**config.mk**
```make
export PLATFORM = ihp-sg13g2
export DESIGN_NAME = vga_timing_gen
export DESIGN_NICKNAME = d
export VERILOG_FILES = /design/src/rtl/vga_timing_gen.sv
export SDC_FILE = /design/constraint.sdc
export NUM_CORES = 1
export LEC_CHECK = 0
export ABC_AREA = 1
export BUFFER_PORTS_ARGS = -buffer_cell sg13g2_buf_2
export CAP_MARGIN = 20
export CORE_ASPECT_RATIO = 0.6
export CORE_MARGIN = 20
export CORE_UTILIZATION = 30
export DETAILED_ROUTE_END_ITERATION = 12
export GPL_TIMING_DRIVEN = 0
export HOLD_SLACK_MARGIN = 0.1
export PLACE_DENSITY = 0.49
export REMOVE_ABC_BUFFERS = 1
export SLEW_MARGIN = 0
export SYNTH_ARGS = -nofsm -noshare
export SYNTH_HDL_FRONTEND = slang
export SYNTH_SLANG_ARGS = --single-unit
```
**constraint.sdc**
```tcl
create_clock -name clk65 -period 2.1 [get_ports clk65]
set_input_delay 0.42 -clock clk65 [delete_from_list [all_inputs] [get_ports clk65]]
set_output_delay 0.42 -clock clk65 [all_outputs]
set_load 0.05 [all_outputs]
```
**src/rtl/vga_timing_gen.sv**
```systemverilog
// vga_timing_gen: pixel/line counters, registered coordinate outputs and a
// delay chain that aligns sync and data-enable with upstream colour latency.
// The optional colour-bar test pattern is enabled by defining VGA_TESTPAT_EN.
module vga_timing_gen #(
    parameter int   H_ACTIVE = 640,
    parameter int   H_FP     = 16,
    parameter int   H_SYNC   = 96,
    parameter int   H_BP     = 48,
    parameter int   V_ACTIVE = 480,
    parameter int   V_FP     = 10,
    parameter int   V_SYNC   = 2,
    parameter int   V_BP     = 33,
    parameter int   PIPE     = 4,
    parameter int   XW       = 10,
    parameter int   YW       = 10,
    parameter int   CW       = 24,
    parameter logic HS_POL   = 1'b0,
    parameter logic VS_POL   = 1'b0
) (
    input  logic          clk65,
    input  logic          rst,
    input  logic [CW-1:0] color_in,
    input  logic          test_mode,
    output logic          hsync,
    output logic          vsync,
    output logic          de,
    output logic [CW-1:0] rgb_out,
    output logic          active,
    output logic [XW-1:0] active_x,
    output logic [YW-1:0] active_y,
    output logic          screenend,
    output logic [7:0]    frame_cnt
);

    localparam int H_TOTAL = H_ACTIVE + H_FP + H_SYNC + H_BP;
    localparam int V_TOTAL = V_ACTIVE + V_FP + V_SYNC + V_BP;
    localparam int HW      = $clog2(H_TOTAL);
    localparam int VW      = $clog2(V_TOTAL);

    localparam logic [HW-1:0] H_LAST = HW'(H_TOTAL - 1);
    localparam logic [HW-1:0] H_ACT  = HW'(H_ACTIVE);
    localparam logic [HW-1:0] H_SS   = HW'(H_ACTIVE + H_FP);
    localparam logic [HW-1:0] H_SE   = HW'(H_ACTIVE + H_FP + H_SYNC);
    localparam logic [VW-1:0] V_LAST = VW'(V_TOTAL - 1);
    localparam logic [VW-1:0] V_ACT  = VW'(V_ACTIVE);
    localparam logic [VW-1:0] V_SS   = VW'(V_ACTIVE + V_FP);
    localparam logic [VW-1:0] V_SE   = VW'(V_ACTIVE + V_FP + V_SYNC);

    // Each chain entry carries {x (pattern build only), hsync, vsync, active}
`ifdef VGA_TESTPAT_EN
    localparam int PW = 3 + XW;
`else
    localparam int PW = 3;
`endif

    logic [HW-1:0] r_h;
    logic [VW-1:0] r_v;
    logic          r_active;
    logic [XW-1:0] r_x;
    logic [YW-1:0] r_y;
    logic          r_end;
    logic [7:0]    r_frame;
    logic          r_hs;
    logic          r_vs;
    logic [CW-1:0] r_rgb;
    logic [PW-1:0] r_pipe    [0:PIPE];
    logic [PW-1:0] w_pipe_in [0:PIPE];

    logic          w_act_raw;
    logic          w_hs_raw;
    logic          w_vs_raw;
    logic          w_end;
    logic          w_de_next;
    logic [CW-1:0] w_color_sel;

    // Raw timing decode from the current counter position
    always_comb begin
        w_act_raw = (r_h < H_ACT) && (r_v < V_ACT);
        w_hs_raw  = (r_h >= H_SS) && (r_h < H_SE);
        w_vs_raw  = (r_v >= V_SS) && (r_v < V_SE);
        w_end     = (r_h == H_LAST) && (r_v == V_LAST);
    end

    // Horizontal and vertical position counters with wrap
    always_ff @(posedge clk65) begin
        if (rst) begin
            r_h <= '0;
            r_v <= '0;
        end else if (r_h == H_LAST) begin
            r_h <= '0;
            if (r_v == V_LAST) begin
                r_v <= '0;
            end else begin
                r_v <= r_v + 1'b1;
            end
        end else begin
            r_h <= r_h + 1'b1;
        end
    end

    // Register coordinate, visibility, frame-end and raw syncs for this position
    always_ff @(posedge clk65) begin
        if (rst) begin
            r_active <= 1'b0;
            r_x      <= '0;
            r_y      <= '0;
            r_end    <= 1'b0;
            r_frame  <= 8'd0;
            r_hs     <= 1'b0;
            r_vs     <= 1'b0;
        end else begin
            r_active <= w_act_raw;
            r_x      <= w_act_raw ? XW'(r_h) : '0;
            r_y      <= w_act_raw ? YW'(r_v) : '0;
            r_end    <= w_end;
            r_frame  <= r_frame + {7'd0, w_end};
            r_hs     <= w_hs_raw;
            r_vs     <= w_vs_raw;
        end
    end

    // Delay-chain inputs: stage 0 takes the registered timing, others the previous stage
    always_comb begin
        for (int i = 0; i <= PIPE; i++) begin
            w_pipe_in[i] = '0;
        end
`ifdef VGA_TESTPAT_EN
        w_pipe_in[0] = {r_x, r_hs, r_vs, r_active};
`else
        w_pipe_in[0] = {r_hs, r_vs, r_active};
`endif
        for (int i = 1; i <= PIPE; i++) begin
            w_pipe_in[i] = r_pipe[i-1];
        end
    end

    // Delay chain; reset fills every stage with deasserted flags
    always_ff @(posedge clk65) begin
        if (rst) begin
            for (int i = 0; i <= PIPE; i++) begin
                r_pipe[i] <= '0;
            end
        end else begin
            for (int i = 0; i <= PIPE; i++) begin
                r_pipe[i] <= w_pipe_in[i];
            end
        end
    end

    // de for the edge about to be taken, so colour lands in the same cycle as de
    assign w_de_next = w_pipe_in[PIPE][0];

`ifdef VGA_TESTPAT_EN
    localparam int BAR_W = (H_ACTIVE / 8 > 0) ? H_ACTIVE / 8 : 1;

    function automatic logic [23:0] bar_color(input logic [2:0] idx);
        case (idx)
            3'd0:    bar_color = 24'hFFFFFF;
            3'd1:    bar_color = 24'hFFFF00;
            3'd2:    bar_color = 24'h00FFFF;
            3'd3:    bar_color = 24'h00FF00;
            3'd4:    bar_color = 24'hFF00FF;
            3'd5:    bar_color = 24'hFF0000;
            3'd6:    bar_color = 24'h0000FF;
            default: bar_color = 24'h000000;
        endcase
    endfunction

    logic [XW-1:0] w_x_next;
    logic [XW-1:0] w_bar_q;
    logic [2:0]    w_bar;

    // Bar index from the delayed x, clamped to the last bar
    always_comb begin
        w_x_next = w_pipe_in[PIPE][PW-1:3];
        w_bar_q  = w_x_next / XW'(BAR_W);
        if (w_bar_q > XW'(3'd7)) begin
            w_bar = 3'd7;
        end else begin
            w_bar = w_bar_q[2:0];
        end
    end

    // Colour source: test bars or upstream colour
    always_comb begin
        if (test_mode) begin
            w_color_sel = CW'(bar_color(w_bar));
        end else begin
            w_color_sel = color_in;
        end
    end
`else
    logic w_unused_test_mode;
    assign w_unused_test_mode = test_mode;

    // Colour source: upstream colour only
    always_comb begin
        w_color_sel = color_in;
    end
`endif

    // Colour output register, blanked outside the delayed data-enable
    always_ff @(posedge clk65) begin
        if (rst) begin
            r_rgb <= '0;
        end else if (w_de_next) begin
            r_rgb <= w_color_sel;
        end else begin
            r_rgb <= '0;
        end
    end

    assign active    = r_active;
    assign active_x  = r_x;
    assign active_y  = r_y;
    assign screenend = r_end;
    assign frame_cnt = r_frame;
    assign de        = r_pipe[PIPE][0];
    assign hsync     = r_pipe[PIPE][2] ? HS_POL : ~HS_POL;
    assign vsync     = r_pipe[PIPE][1] ? VS_POL : ~VS_POL;
    assign rgb_out   = r_rgb;

endmodule

```
# After elaboration in Yosys (flattened, before gate mapping)

Memory sizes are Yosys's and may differ from the RTL's.
Cells that the tools add are included.
Widths: inputs -> output; s select.

Flip-flop bits (word level): 76
Memories kept: 1
Memory bits (writable): 15
Word-level logic and storage cells: 47
Output and inout port bits: 57

Bitwise operators: 7
Reduce and logical (&&, ||, !) cells: 7
Muxes and demuxes: 11
Add/sub/neg operators: 3
Equality and inequality tests: 2
Order comparisons: 6

Memories:

| memory | words | width | rd ports | clocked after memory_dff | wr ports | line | text |
|---|---|---|---|---|---|---|---|
| r_pipe | 5     | 3     | 5        | 0                        | 5        | 66   | `logic [PW-1:0] r_pipe [0:PIPE];` |

Operators with widths:

| cell                  | number |
|---|---|
| $add 10x1->10 const B | 2 |
| $eq 10x10->1 const B  | 2 |
| $lt 10x10->1 const B  | 2 |
| $lt 10x9->1 const B   | 2 |
| $mux 3                | 5 |
| $ge 10x10->1 const B  | 1 |
| $ge 10x9->1 const B   | 1 |
| $mux 10               | 1 |
| $add 8x1->8           | 1 |
| $reduce_or 2->1       | 3 |
| $mux 1                | 5 |
| $or 1x1->1            | 5 |
| $logic_and 1x1->1     | 4 |
| $not 1->1             | 2 |

# Longest topological paths before layout

Gate-level depths: netlist of the first run.

Word-level depth: 4
Gate-level depth with buffers: 11

# Worst setup path before layout of the first run

Ideal clock, no wire load.

Path type: register to register
From: register r_h[0]
To: register r_frame[7] (netlist: frame_cnt[7])
Stages on the path, launching flop included: 10
Arrival: 1.204 ns
Path buffers: 0
Clock period less this slack: 1.324 ns
Setup slack: 0.776 ns
Setup time: 0.119 ns
Required time: 1.981 ns
Path through: dfrbpq_1 > nand2_2 > nor3_2 > nand2_2 > nor2_2 > nand4_1 > nor3_2 > nand3_1 > nand2b_1 > nor2b_2

Cells in the longest elaborated chain, start to end: 3

RTL lines:

| item                   | line | text |
|---|---|---|
| start, declared        | 56   | `logic [HW-1:0] r_h;` |
| start signal, assigned | 97   | `r_h <= r_h + 1'b1;` |
| $eq 10x10->1           | 81   | `w_end = (r_h == H_LAST) && (r_v == V_LAST);` |
| $logic_and 1x1->1      | 81   |  |
| $add 8x1->8            | 116  | `r_frame <= r_frame + {7'd0, w_end};` |
| end signal, assigned   | 116  |  |
| end, declared          | 62   | `logic [7:0] r_frame;` |

No other way between the ends.
A chain may end at the register's enable or synchronous reset.

# Worst setup path after layout of the first run

Ends and elaborated chain as after synthesis.

==> impl_metrics.csv, run 1 <==
group,metric,value,unit
outcome,status,"finished with violations",
outcome,violations,"max-fanout violations",
floorplan,std_cell_rows,28,
power_and_ir_drop,p_int,0.00354,W
synth,avgSynthCellArea,20.1,µm²
routing,wl_metal4,7,µm
synth,synth_top_cell_area_share,0.721,
synth,yosys-top-cells-area,"dfrbpq_1, nor2_1, nor2b_1, nor3_1, inv_1",
clock_network,ctsHoldBuffers,0,
setup_path,crit_required,2.28,ns
placed_design,gp_congestion,0.491,
layout,final_cells,507,
global_route,grt_max_degree,17,
global_route,grt_pass1_vias,2555,
clock_network,cts_resized,0,
synth,synth_ff_type,"dfrbpq_1",
clock_network,cts_tree,"done",
setup_path,worstSetupPathType,"register to register",
timing,slew_headroom,0.893,
synth,synth_area_leader_cell,"dfrbpq_1",
power_and_ir_drop,pwr-share-seq,0.573,
floorplan,fp.dieW,225,µm
setup_path,r2r_setup_slack,0.45,ns
flow_run,maxCapViolations,0,
routing,drt-total-wl,10700,µm
timing,fmax,606,MHz
routing,routedLengthmetal2,5710,µm
routing,avgRoutedWirePerCell,21.1,µm
clock_network,cts_setup_buffers,0,
clock_network,htreeDepth,4,
routing,dr.first_iter.drc_count,51,
placed_design,placed_cells,485,
timing,finalSetupViolations,0,
power_and_ir_drop,switching_power,0.000586,W
routing,maxUsedRoutingLayer,"Metal4",
clock_network,cts_buffer_depth,2,
floorplan,start_util,0.316,
clock_network,clkTransAtPathRegs,0.03,ns
setup_path,start_kind,"register",
floorplan,die_area,0.0341,mm²
layout,nets,531,
setup_path,max_stage_delay,0.21,ns
floorplan,die_y,151,µm
clock_network,clkLatencyLatePin,0.30,ns
floorplan,io_pins,84,
setup_path,crit_path_max_fanout,8,
synth,synthCells,308,
routing,vias_per_cell,4.45,
timing,drv_fanout,1,
clock_network,root_buffer,"buf_8",
power_and_ir_drop,switching_share,0.142,
placed_design,pre_cts_ws,0.337,ns
power_and_ir_drop,p_leak,740,nW
timing,slew_violations,0,
hold_path,min-delay-path-class,"register to register",
setup_path,crit_arrival,1.83,ns
routing,dr_wl_metal3,4990,µm
clock_network,cts.sinks,91,
setup_path,critPathCaptureType,"register",
routing,dr_total_vias,2256,
layout,layout-drive-gt1-share,0.207,
synth,synth_most_common_cell,"dfrbpq_1",
placed_design,port_buffers,82,
routing,ant_nets,0,
layout,areaGrowthSynthToFinish,35.7,%
timing,hold_viol_final,0,
timing,final.min_clock_period,1.65,ns
synth,synthTopCellsByCount,"dfrbpq_1, nor2_1, nor2b_1, inv_1, nor3_1",
synth,yosysWarningCount,2,
setup_path,crit_chain,"nand2_2 -> nor3_2 -> nand2_2 -> nor2_2 -> nand4_1 -> nor3_2 -> nand3_1 -> nand2b_1 -> nor2b_2",
setup_path,slowest_stage,"dfrbpq_1",
global_route,grt_pass1_wl,17000,µm
timing,fin_tns_setup,0,ns
global_route,overflow,0,
clock_network,numCtsBuffers,17,
global_route,antenna_found_initial,0,
routing,drc_errors,0,
synth,ys_ff_latch,91,
floorplan,taps,0,
power_and_ir_drop,ir_drop,2440,µV
power_and_ir_drop,p_comb_frac,0.021,
timing,rsz0062_at_grt,"no",
routing,drt-pass1-iter-count,4,
power_and_ir_drop,p_per_area,491,mW/mm²
floorplan,coreArea,0.0196,mm²
timing,skew,0.0142,ns
synth,syn_area,0.00619,mm²
timing,tightest_slew,0.268,ns
layout,num_antenna_cells,0,
global_route,grt_usage,0.0451,
synth,ys_seq_area_frac,0.721,
power_and_ir_drop,pwr-share-clk,0.406,
synth,synth_cell_type_count,21,
timing,timing.hold.ws,0.242,ns
placed_design,hpwl,8310,µm
timing,finalCritPeriodShare,0.786,
timing,worst_slack,0.450,ns
## worst paths after layout
| check | start | end | depth (start not counted) |
|---|---|---|---|
| setup / recovery | r_h[0] | frame_cnt[7] | 9 |
| setup reg to reg | r_h[0] | frame_cnt[7] | 9 |
| hold reg to reg | r_pipe[0][4] | r_pipe[0][7] | 1 |
| hold / removal | r_pipe[0][4] | r_pipe[0][7] | 1 |
## stage by stage
| stage | utilization | cell area [µm²] | total power [W] |
|---|---|---|---|
| finish | 0.429 | 8400 | 0.00413 |
| global placement | 0.386 | 7540 | 0.00247 |
| detailed placement | 0.390 | 7620 | 0.00247 |
| CTS | 0.429 | 8400 | 0.00418 |
| global route | 0.429 | 8400 | 0.00425 |
| floorplan | - | 6800 | 0.00243 |
## metal layers
layer	GRT usage	vias to the layer above
Metal2	0.104	923
Metal5	0	-
Metal4	0	0
Metal1	-	1331
Metal3	0.0788	2
## registers in the layout, summed over array words and instances, names as in the netlist
register and cells:
rgb_out 24, r_pipe 15, active_x 10, active_y 10, r_h 10, r_v 10, frame_cnt 8, active 1
r_hs 1, r_vs 1, screenend 1
## area by class of cell
cell class	instances	area (µm²)
clock inverters	5	27.2
flip-flops and latches	91	4460
multi-input cells	174	1480
tie cells	92	668
inverters	35	191
fillers	1200	11200
repair buffers	93	824
clock buffers	17	749
## power by group through the flow
stage | sequential [W] | combinational (W) | clock (W)
floorplan | 0.00240 | 0.0000379 | 0
global placement | 0.00238 | 0.0000815 | 0
detailed placement | 0.00238 | 0.0000852 | 0
CTS | 0.00236 | 0.0000855 | 0.00173
global route | 0.00236 | 0.0000964 | 0.00180
finish | 0.00236 | 0.0000854 | 0.00168
## cells in the final DEF, fill, tap and decap left out, types with 4 or more instances in the layout
| master | netlist | layout |
|---|---|---|
| dfrbpq_1 | 91 | 91 |
| tiehi | 1 | 91 |
| buf_2 | 0 | 82 |
| nor2_1 | 59 | 59 |
| nor2b_1 | 44 | 44 |
| inv_1 | 35 | 40 |
| nor3_1 | 26 | 26 |
| nand2_1 | 20 | 20 |
| buf_16 | 0 | 16 |
| buf_1 | 6 | 11 |
| nand3_1 | 4 | 4 |
## kinds of logic after synthesis
logic type | synth area share
XOR/XNOR | 0.00469
AO/OA/AOI/OAI | 0.00733
other | 0.00235
flip-flops | 0.721
AND/OR/NAND/NOR | 0.227
buffers and inverters | 0.0378
## critical path, delay by kind of cell (launching register included)
kind,cells,cell delay (ns)
DFF,1,0.21
and+or+nand+nor,9,1.31
Power figures use the tool's default switching activity.
==> run 2, diff against run 1 <==
Settings changed: ABC_AREA 1 to 0, PLACE_DENSITY 0.49 to 0.5.
Clock period 2.1 ns to 1.45 ns, I/O delays scaled along.
==> impl_metrics.csv, run 2 <==
group,metric,value,unit
outcome,status,"finished with violations",
outcome,violations,"max-fanout violations",
timing,drv_fanout,1,
global_route,overflow,0,
setup_path,r2r-end,"frame_cnt[6]",
synth,yosys-top-cells-area,"dfrbpq_1, and2_1, nor2b_1, mux2_1, nor2_1",
clock_network,cts_tree,"done",
synth,synth_area_leader_cell,"dfrbpq_1",
flow_run,maxCapViolations,0,
setup_path,slowest_stage,"dfrbpq_1",
floorplan,die_y,156,µm
synth,avgSynthCellArea,21.3,µm²
timing,hold_viol_final,0,
clock_network,numCtsBuffers,17,
setup_path,r2r_setup_slack,0.11,ns
power_and_ir_drop,ir_drop,7320,µV
timing,slew_violations,0,
setup_path,max_stage_delay,0.28,ns
clock_network,root_buffer,"buf_8",
placed_design,hpwl,9390,µm
setup_path,crit_path_max_fanout,8,
timing,slew_headroom,0.895,
layout,areaGrowthSynthToFinish,33.2,%
hold_path,hold_start,"color_in[23]",
synth,yosysWarningCount,2,
timing,fmax,745,MHz
floorplan,start_util,0.309,
synth,ys_ff_latch,91,
layout,largest_register_ffs,24,
synth,synth_most_common_cell,"dfrbpq_1",
power_and_ir_drop,p_leak,857,nW
synth,syn_area,0.00677,mm²
timing,finalCritPeriodShare,0.925,
layout,final_cell_mix,"dfrbpq_1, tiehi, buf_2, and2_1, nor2b_1",
power_and_ir_drop,total_power,0.00596,W
setup_path,worstSetupPathType,"register to register",
global_route,grt_max_degree,17,
routing,vias_per_cell,4.84,
layout,nets,546,
clock_network,htreeDepth,4,
layout,num_antenna_cells,0,
floorplan,std_cell_rows,30,
routing,dr.first_iter.drc_count,54,
setup_path,critPathCaptureType,"register",
global_route,grt_pass1_vias,2696,
floorplan,coreArea,0.0219,mm²
routing,avgRoutedWirePerCell,23.4,µm
hold_path,min-delay-path-class,"input port to register",
global_route,grt_pass1_wl,18300,µm
synth,synth_top_cell_area_share,0.659,
timing,tightest_slew,0.263,ns
clock_network,clkTransAtPathRegs,0.03,ns
layout,fillers,1342,
timing,finalSetupViolations,0,
timing,rsz0062_at_grt,"no",
placed_design,port_buffers,82,
routing,ant_nets,0,
routing,wl_metal4,7,µm
setup_path,start_kind,"register",
setup_path,rr_startpoint,"r_v[2]",
placed_design,gp_congestion,0.486,
setup_path,crit_required,1.62,ns
synth,synthTopCellsByCount,"dfrbpq_1, and2_1, nor2b_1, nor2_1, mux2_1",
routing,drt-pass1-iter-count,4,
setup_path,crit_chain,"nor2b_1 -> nand4_1 -> buf_4 -> nor4_2 -> mux2_1",
routing,drc_errors,0,
timing,final.min_clock_period,1.34,ns
clock_network,cts_buffer_depth,2,
clock_network,cts.sinks,91,
setup_path,cp-startpoint,"r_v[2]",
clock_network,clkLatencyLatePin,0.30,ns
synth,synth_ff_type,"dfrbpq_1",
routing,routedLengthmetal2,6770,µm
floorplan,fp.dieW,234,µm
global_route,grt_usage,0.0451,
layout,layout-drive-gt1-share,0.220,
timing,skew,0.0112,ns
floorplan,io_pins,84,
timing,fin_tns_setup,0,ns
synth,synthCells,318,
floorplan,die_area,0.0366,mm²
setup_path,reg2reg_depth,5,
hold_path,holdPathEnd,"rgb_out[23]",
routing,dr_wl_metal3,5420,µm
synth,ys_seq_area_frac,0.659,
synth,synth_cell_type_count,30,
routing,drt-total-wl,12200,µm
routing,dr_total_vias,2524,
floorplan,taps,0,
hold_path,min_path_cells,2,
setup_path,crit_arrival,1.51,ns
clock_network,ctsHoldBuffers,0,
power_and_ir_drop,p_per_area,661,mW/mm²
global_route,antenna_found_initial,0,
## run 2: changes by cell type after synthesis, sizes merged, moves of 12 or more
| cell | delta |
|---|---|
| and2 | +47 |
| nor2 | -36 |
| inv | -25 |
| nand2 | -17 |
| nor3 | -16 |
| mux2 | +13 |
| nor2b | -12 |
## run 2: per-stage QoR
stage                     hold slack, ns   util  cell area [µm²]  instances  setup slack (ns)
after global routing               0.106  0.411             9020        522            0.0279
after floorplan                    0.243      -             7260        393             0.115
after CTS                          0.116  0.409             8970        519            0.0131
final                              0.141  0.411             9020        522             0.109
after detailed placement           0.250  0.372             8160        497            -0.334
after global placement             0.247  0.365             8000        475             -1.14
## run 2: what timing repair did
item,4_1_cts,5_1_grt
setup endpoints to repair,7,17
setup buffers,0,3
resized for setup,6,4
pin swaps,0,2
## run 2: critical path, delay by kind of cell, from the launching register on
kind,cells,cell delay [ns]
flip-flops,1,0.28
multiplexers,1,0.20
AND/OR/NAND/NOR,3,0.61
buffers and inverters,1,0.13
## run 2: worst max path at each step
stage                     depth (start not counted)  slack (ns)            to
after floorplan                                   4        0.12   active_x[0]
after global placement                            3       -1.14   active_y[1]
after detailed placement                          8       -0.33   active_y[1]
after CTS                                         4        0.01  frame_cnt[6]
after global routing                              8        0.03   active_y[0]
final                                             5        0.11  frame_cnt[6]
## run 2: report_power, final
part	total, W	internal [W]	switching, W
sequential	0.00343	0.00342	0.00000736
combinational	0.000120	0.0000388	0.0000816
clock	0.00241	0.00166	0.000754
## run 2: cells by family (layout without fill, tap and decap cells)
family / after synthesis / in the layout / synth area share
other: 2 / 92 / 0.00214
flip-flops: 91 / 91 / 0.659
AO/OA/AOI/OAI: 11 / 11 / 0.0172
buffers and inverters: 25 / 139 / 0.0324
AND/OR/NAND/NOR: 167 / 167 / 0.236
multiplexers: 13 / 13 / 0.0348
XOR/XNOR: 9 / 9 / 0.0193
## run 2: final cells by class
cell class | count | area [µm²] | area share
Timing Repair Buffer | 107 | 947 | 0.105
Clock inverter | 5 | 27.2 | 0.00302
Inverter | 10 | 54.4 | 0.00604
Sequential cell | 91 | 4460 | 0.494
Multi-Input combinational cell | 200 | 2110 | 0.234
Tie cell | 92 | 668 | 0.0741
Clock buffer | 17 | 749 | 0.0831
## run 2: metal layers
layer	global-route usage	share of wire	vias to the layer above
Metal1	-	-	1451
Metal2	0.108	0.55	1067
Metal5	0	0	-
Metal4	0	0.00057	0
Metal3	0.0764	0.44	6
==> run 3, diff against run 2 <==
Settings changed: SETUP_SLACK_MARGIN from default to 0.5.
==> impl_metrics.csv, run 3 (synthesis gave the netlist of run 2 again) <==
group,metric,value,unit
flow_run,maxCapViolations,0,
floorplan,coreArea,0.0219,mm²
clock_network,htreeDepth,4,
routing,ant_nets,0,
routing,dr.first_iter.drc_count,60,
power_and_ir_drop,p_leak,815,nW
setup_path,r2r_setup_slack,0.30,ns
placed_design,gp_congestion,0.486,
floorplan,taps,0,
timing,slew_headroom,0.918,
timing,rsz0062_at_grt,"yes",
setup_path,start_kind,"register",
layout,largest_register_ffs,24,
power_and_ir_drop,p_per_area,595,mW/mm²
setup_path,r2r-end,"r_v[7]",
setup_path,endpoint,"r_v[7]",
global_route,overflow,0,
routing,drt-pass1-iter-count,4,
floorplan,start_util,0.309,
layout,nets,594,
timing,hold_viol_final,0,
layout,final_cells,570,
outcome,status,"finished with violations",
clock_network,numCtsBuffers,17,
outcome,violations,"max-fanout violations",
setup_path,worstSetupPathType,"register to register",
timing,slew_violations,0,
setup_path,cp-startpoint,"r_h[2]",
routing,drc_errors,0,
timing,skew,0.0109,ns
layout,layout-drive-gt1-share,0.332,
clock_network,cts.sinks,91,
clock_network,cts_tree,"done",
global_route,grt_pass1_vias,2852,
clock_network,clkLatencyLatePin,0.30,ns
layout,final_common_cell,"tiehi",
timing,fmax,866,MHz
routing,drt-total-wl,13300,µm
placed_design,port_buffers,82,
hold_path,min-delay-path-class,"input port to register",
timing,tightest_slew,0.206,ns
routing,vias_per_cell,4.80,
clock_network,cts_buffer_depth,2,
timing,drv_fanout,1,
global_route,antenna_found_initial,0,
timing,finalCritPeriodShare,0.796,
setup_path,critPathCaptureType,"register",
routing,avgRoutedWirePerCell,23.3,µm
setup_path,reg2reg_depth,5,
routing,dr_total_vias,2737,
power_and_ir_drop,ir_drop,12100,µV
placed_design,placed_cells,497,
global_route,grt_max_degree,17,
clock_network,root_buffer,"buf_8",
floorplan,die_area,0.0366,mm²
layout,num_antenna_cells,0,
placed_design,hpwl,9390,µm
setup_path,crit_required,1.63,ns
setup_path,rr_startpoint,"r_h[2]",
floorplan,fp.dieW,234,µm
floorplan,std_cell_rows,30,
setup_path,crit_arrival,1.34,ns
clock_network,clkTransAtPathRegs,0.03,ns
floorplan,io_pins,84,
timing,final.min_clock_period,1.15,ns
layout,final_cell_mix,"tiehi, buf_2, dfrbpq_1, and2_1, buf_1",
timing,finalSetupViolations,0,
setup_path,crit_path_max_fanout,3,
clock_network,ctsHoldBuffers,0,
floorplan,die_y,156,µm
layout,areaGrowthSynthToFinish,48.6,%
power_and_ir_drop,total_power,0.00599,W
global_route,grt_usage,0.0486,
global_route,grt_pass1_wl,19900,µm
-- run 3: through the flow --
stage / hold WS, ns / worst slack [ns] / util / area (µm²) / TNS [ns]
2_1_floorplan: 0.243 / 0.115 / - / 7260 / 0
3_3_place_gp: 0.247 / -1.14 / 0.365 / 8000 / -35.39
3_5_place_dp: 0.250 / -0.334 / 0.372 / 8160 / -5.38
4_1_cts: 0.116 / 0.297 / 0.441 / 9670 / 0
5_1_grt: 0.104 / 0.244 / 0.458 / 10100 / 0
6_report: 0.140 / 0.295 / 0.458 / 10100 / 0
-- run 3: area by class of cell --
| class | instances | area [µm²] |
|---|---|---|
| clock buffer | 17 | 749 |
| clock inverter | 5 | 27.2 |
| fill | 1275 | 11900 |
| inverter | 10 | 59.9 |
| multi-input combinational | 200 | 2260 |
| sequential | 91 | 4500 |
| tie | 92 | 668 |
| timing repair buffer | 155 | 1800 |
-- run 3: worst min path at each step --
stage                     depth (start not counted)       endpoint          from
final                                             2    rgb_out[23]  color_in[23]
after global routing                              2    rgb_out[12]  color_in[12]
after CTS                                         2    rgb_out[18]  color_in[18]
after detailed placement                          1   r_pipe[0][5]  r_pipe[0][2]
after global placement                            1   r_pipe[0][4]  r_pipe[0][1]
after floorplan                                   1  r_pipe[0][10]  r_pipe[0][7]
-- run 3: critical path, cell delays in order (launching register included) --
cell	delay, ns
dfrbpq_2	0.18
and4_2	0.22
buf_8	0.09
and4_2	0.22
and4_1	0.18
mux2_1	0.16
-- run 3: routing by layer --
| metal | share of wire | routed length (µm) | vias to the layer above | global-route usage |
|---|---|---|---|---|
| Metal5 | 0 | 0 | - | 0 |
| Metal4 | 0.0063 | 84 | 0 | 0 |
| Metal3 | 0.43 | 5700 | 26 | 0.0797 |
| Metal2 | 0.56 | 7500 | 1157 | 0.119 |
| Metal1 | - | - | 1554 | - |
-- run 3: what timing repair did --
item,in CTS,in global routing
pin swaps,34,21
gates cloned,0,0
resized for setup,88,40
setup buffers,33,18
setup endpoints to repair,75,85
-- run 3: where the power goes --
group | switching, W | internal [W]
registers | 0.00000432 | 0.00343
clock network | 0.000755 | 0.00166
logic | 0.0000903 | 0.0000526
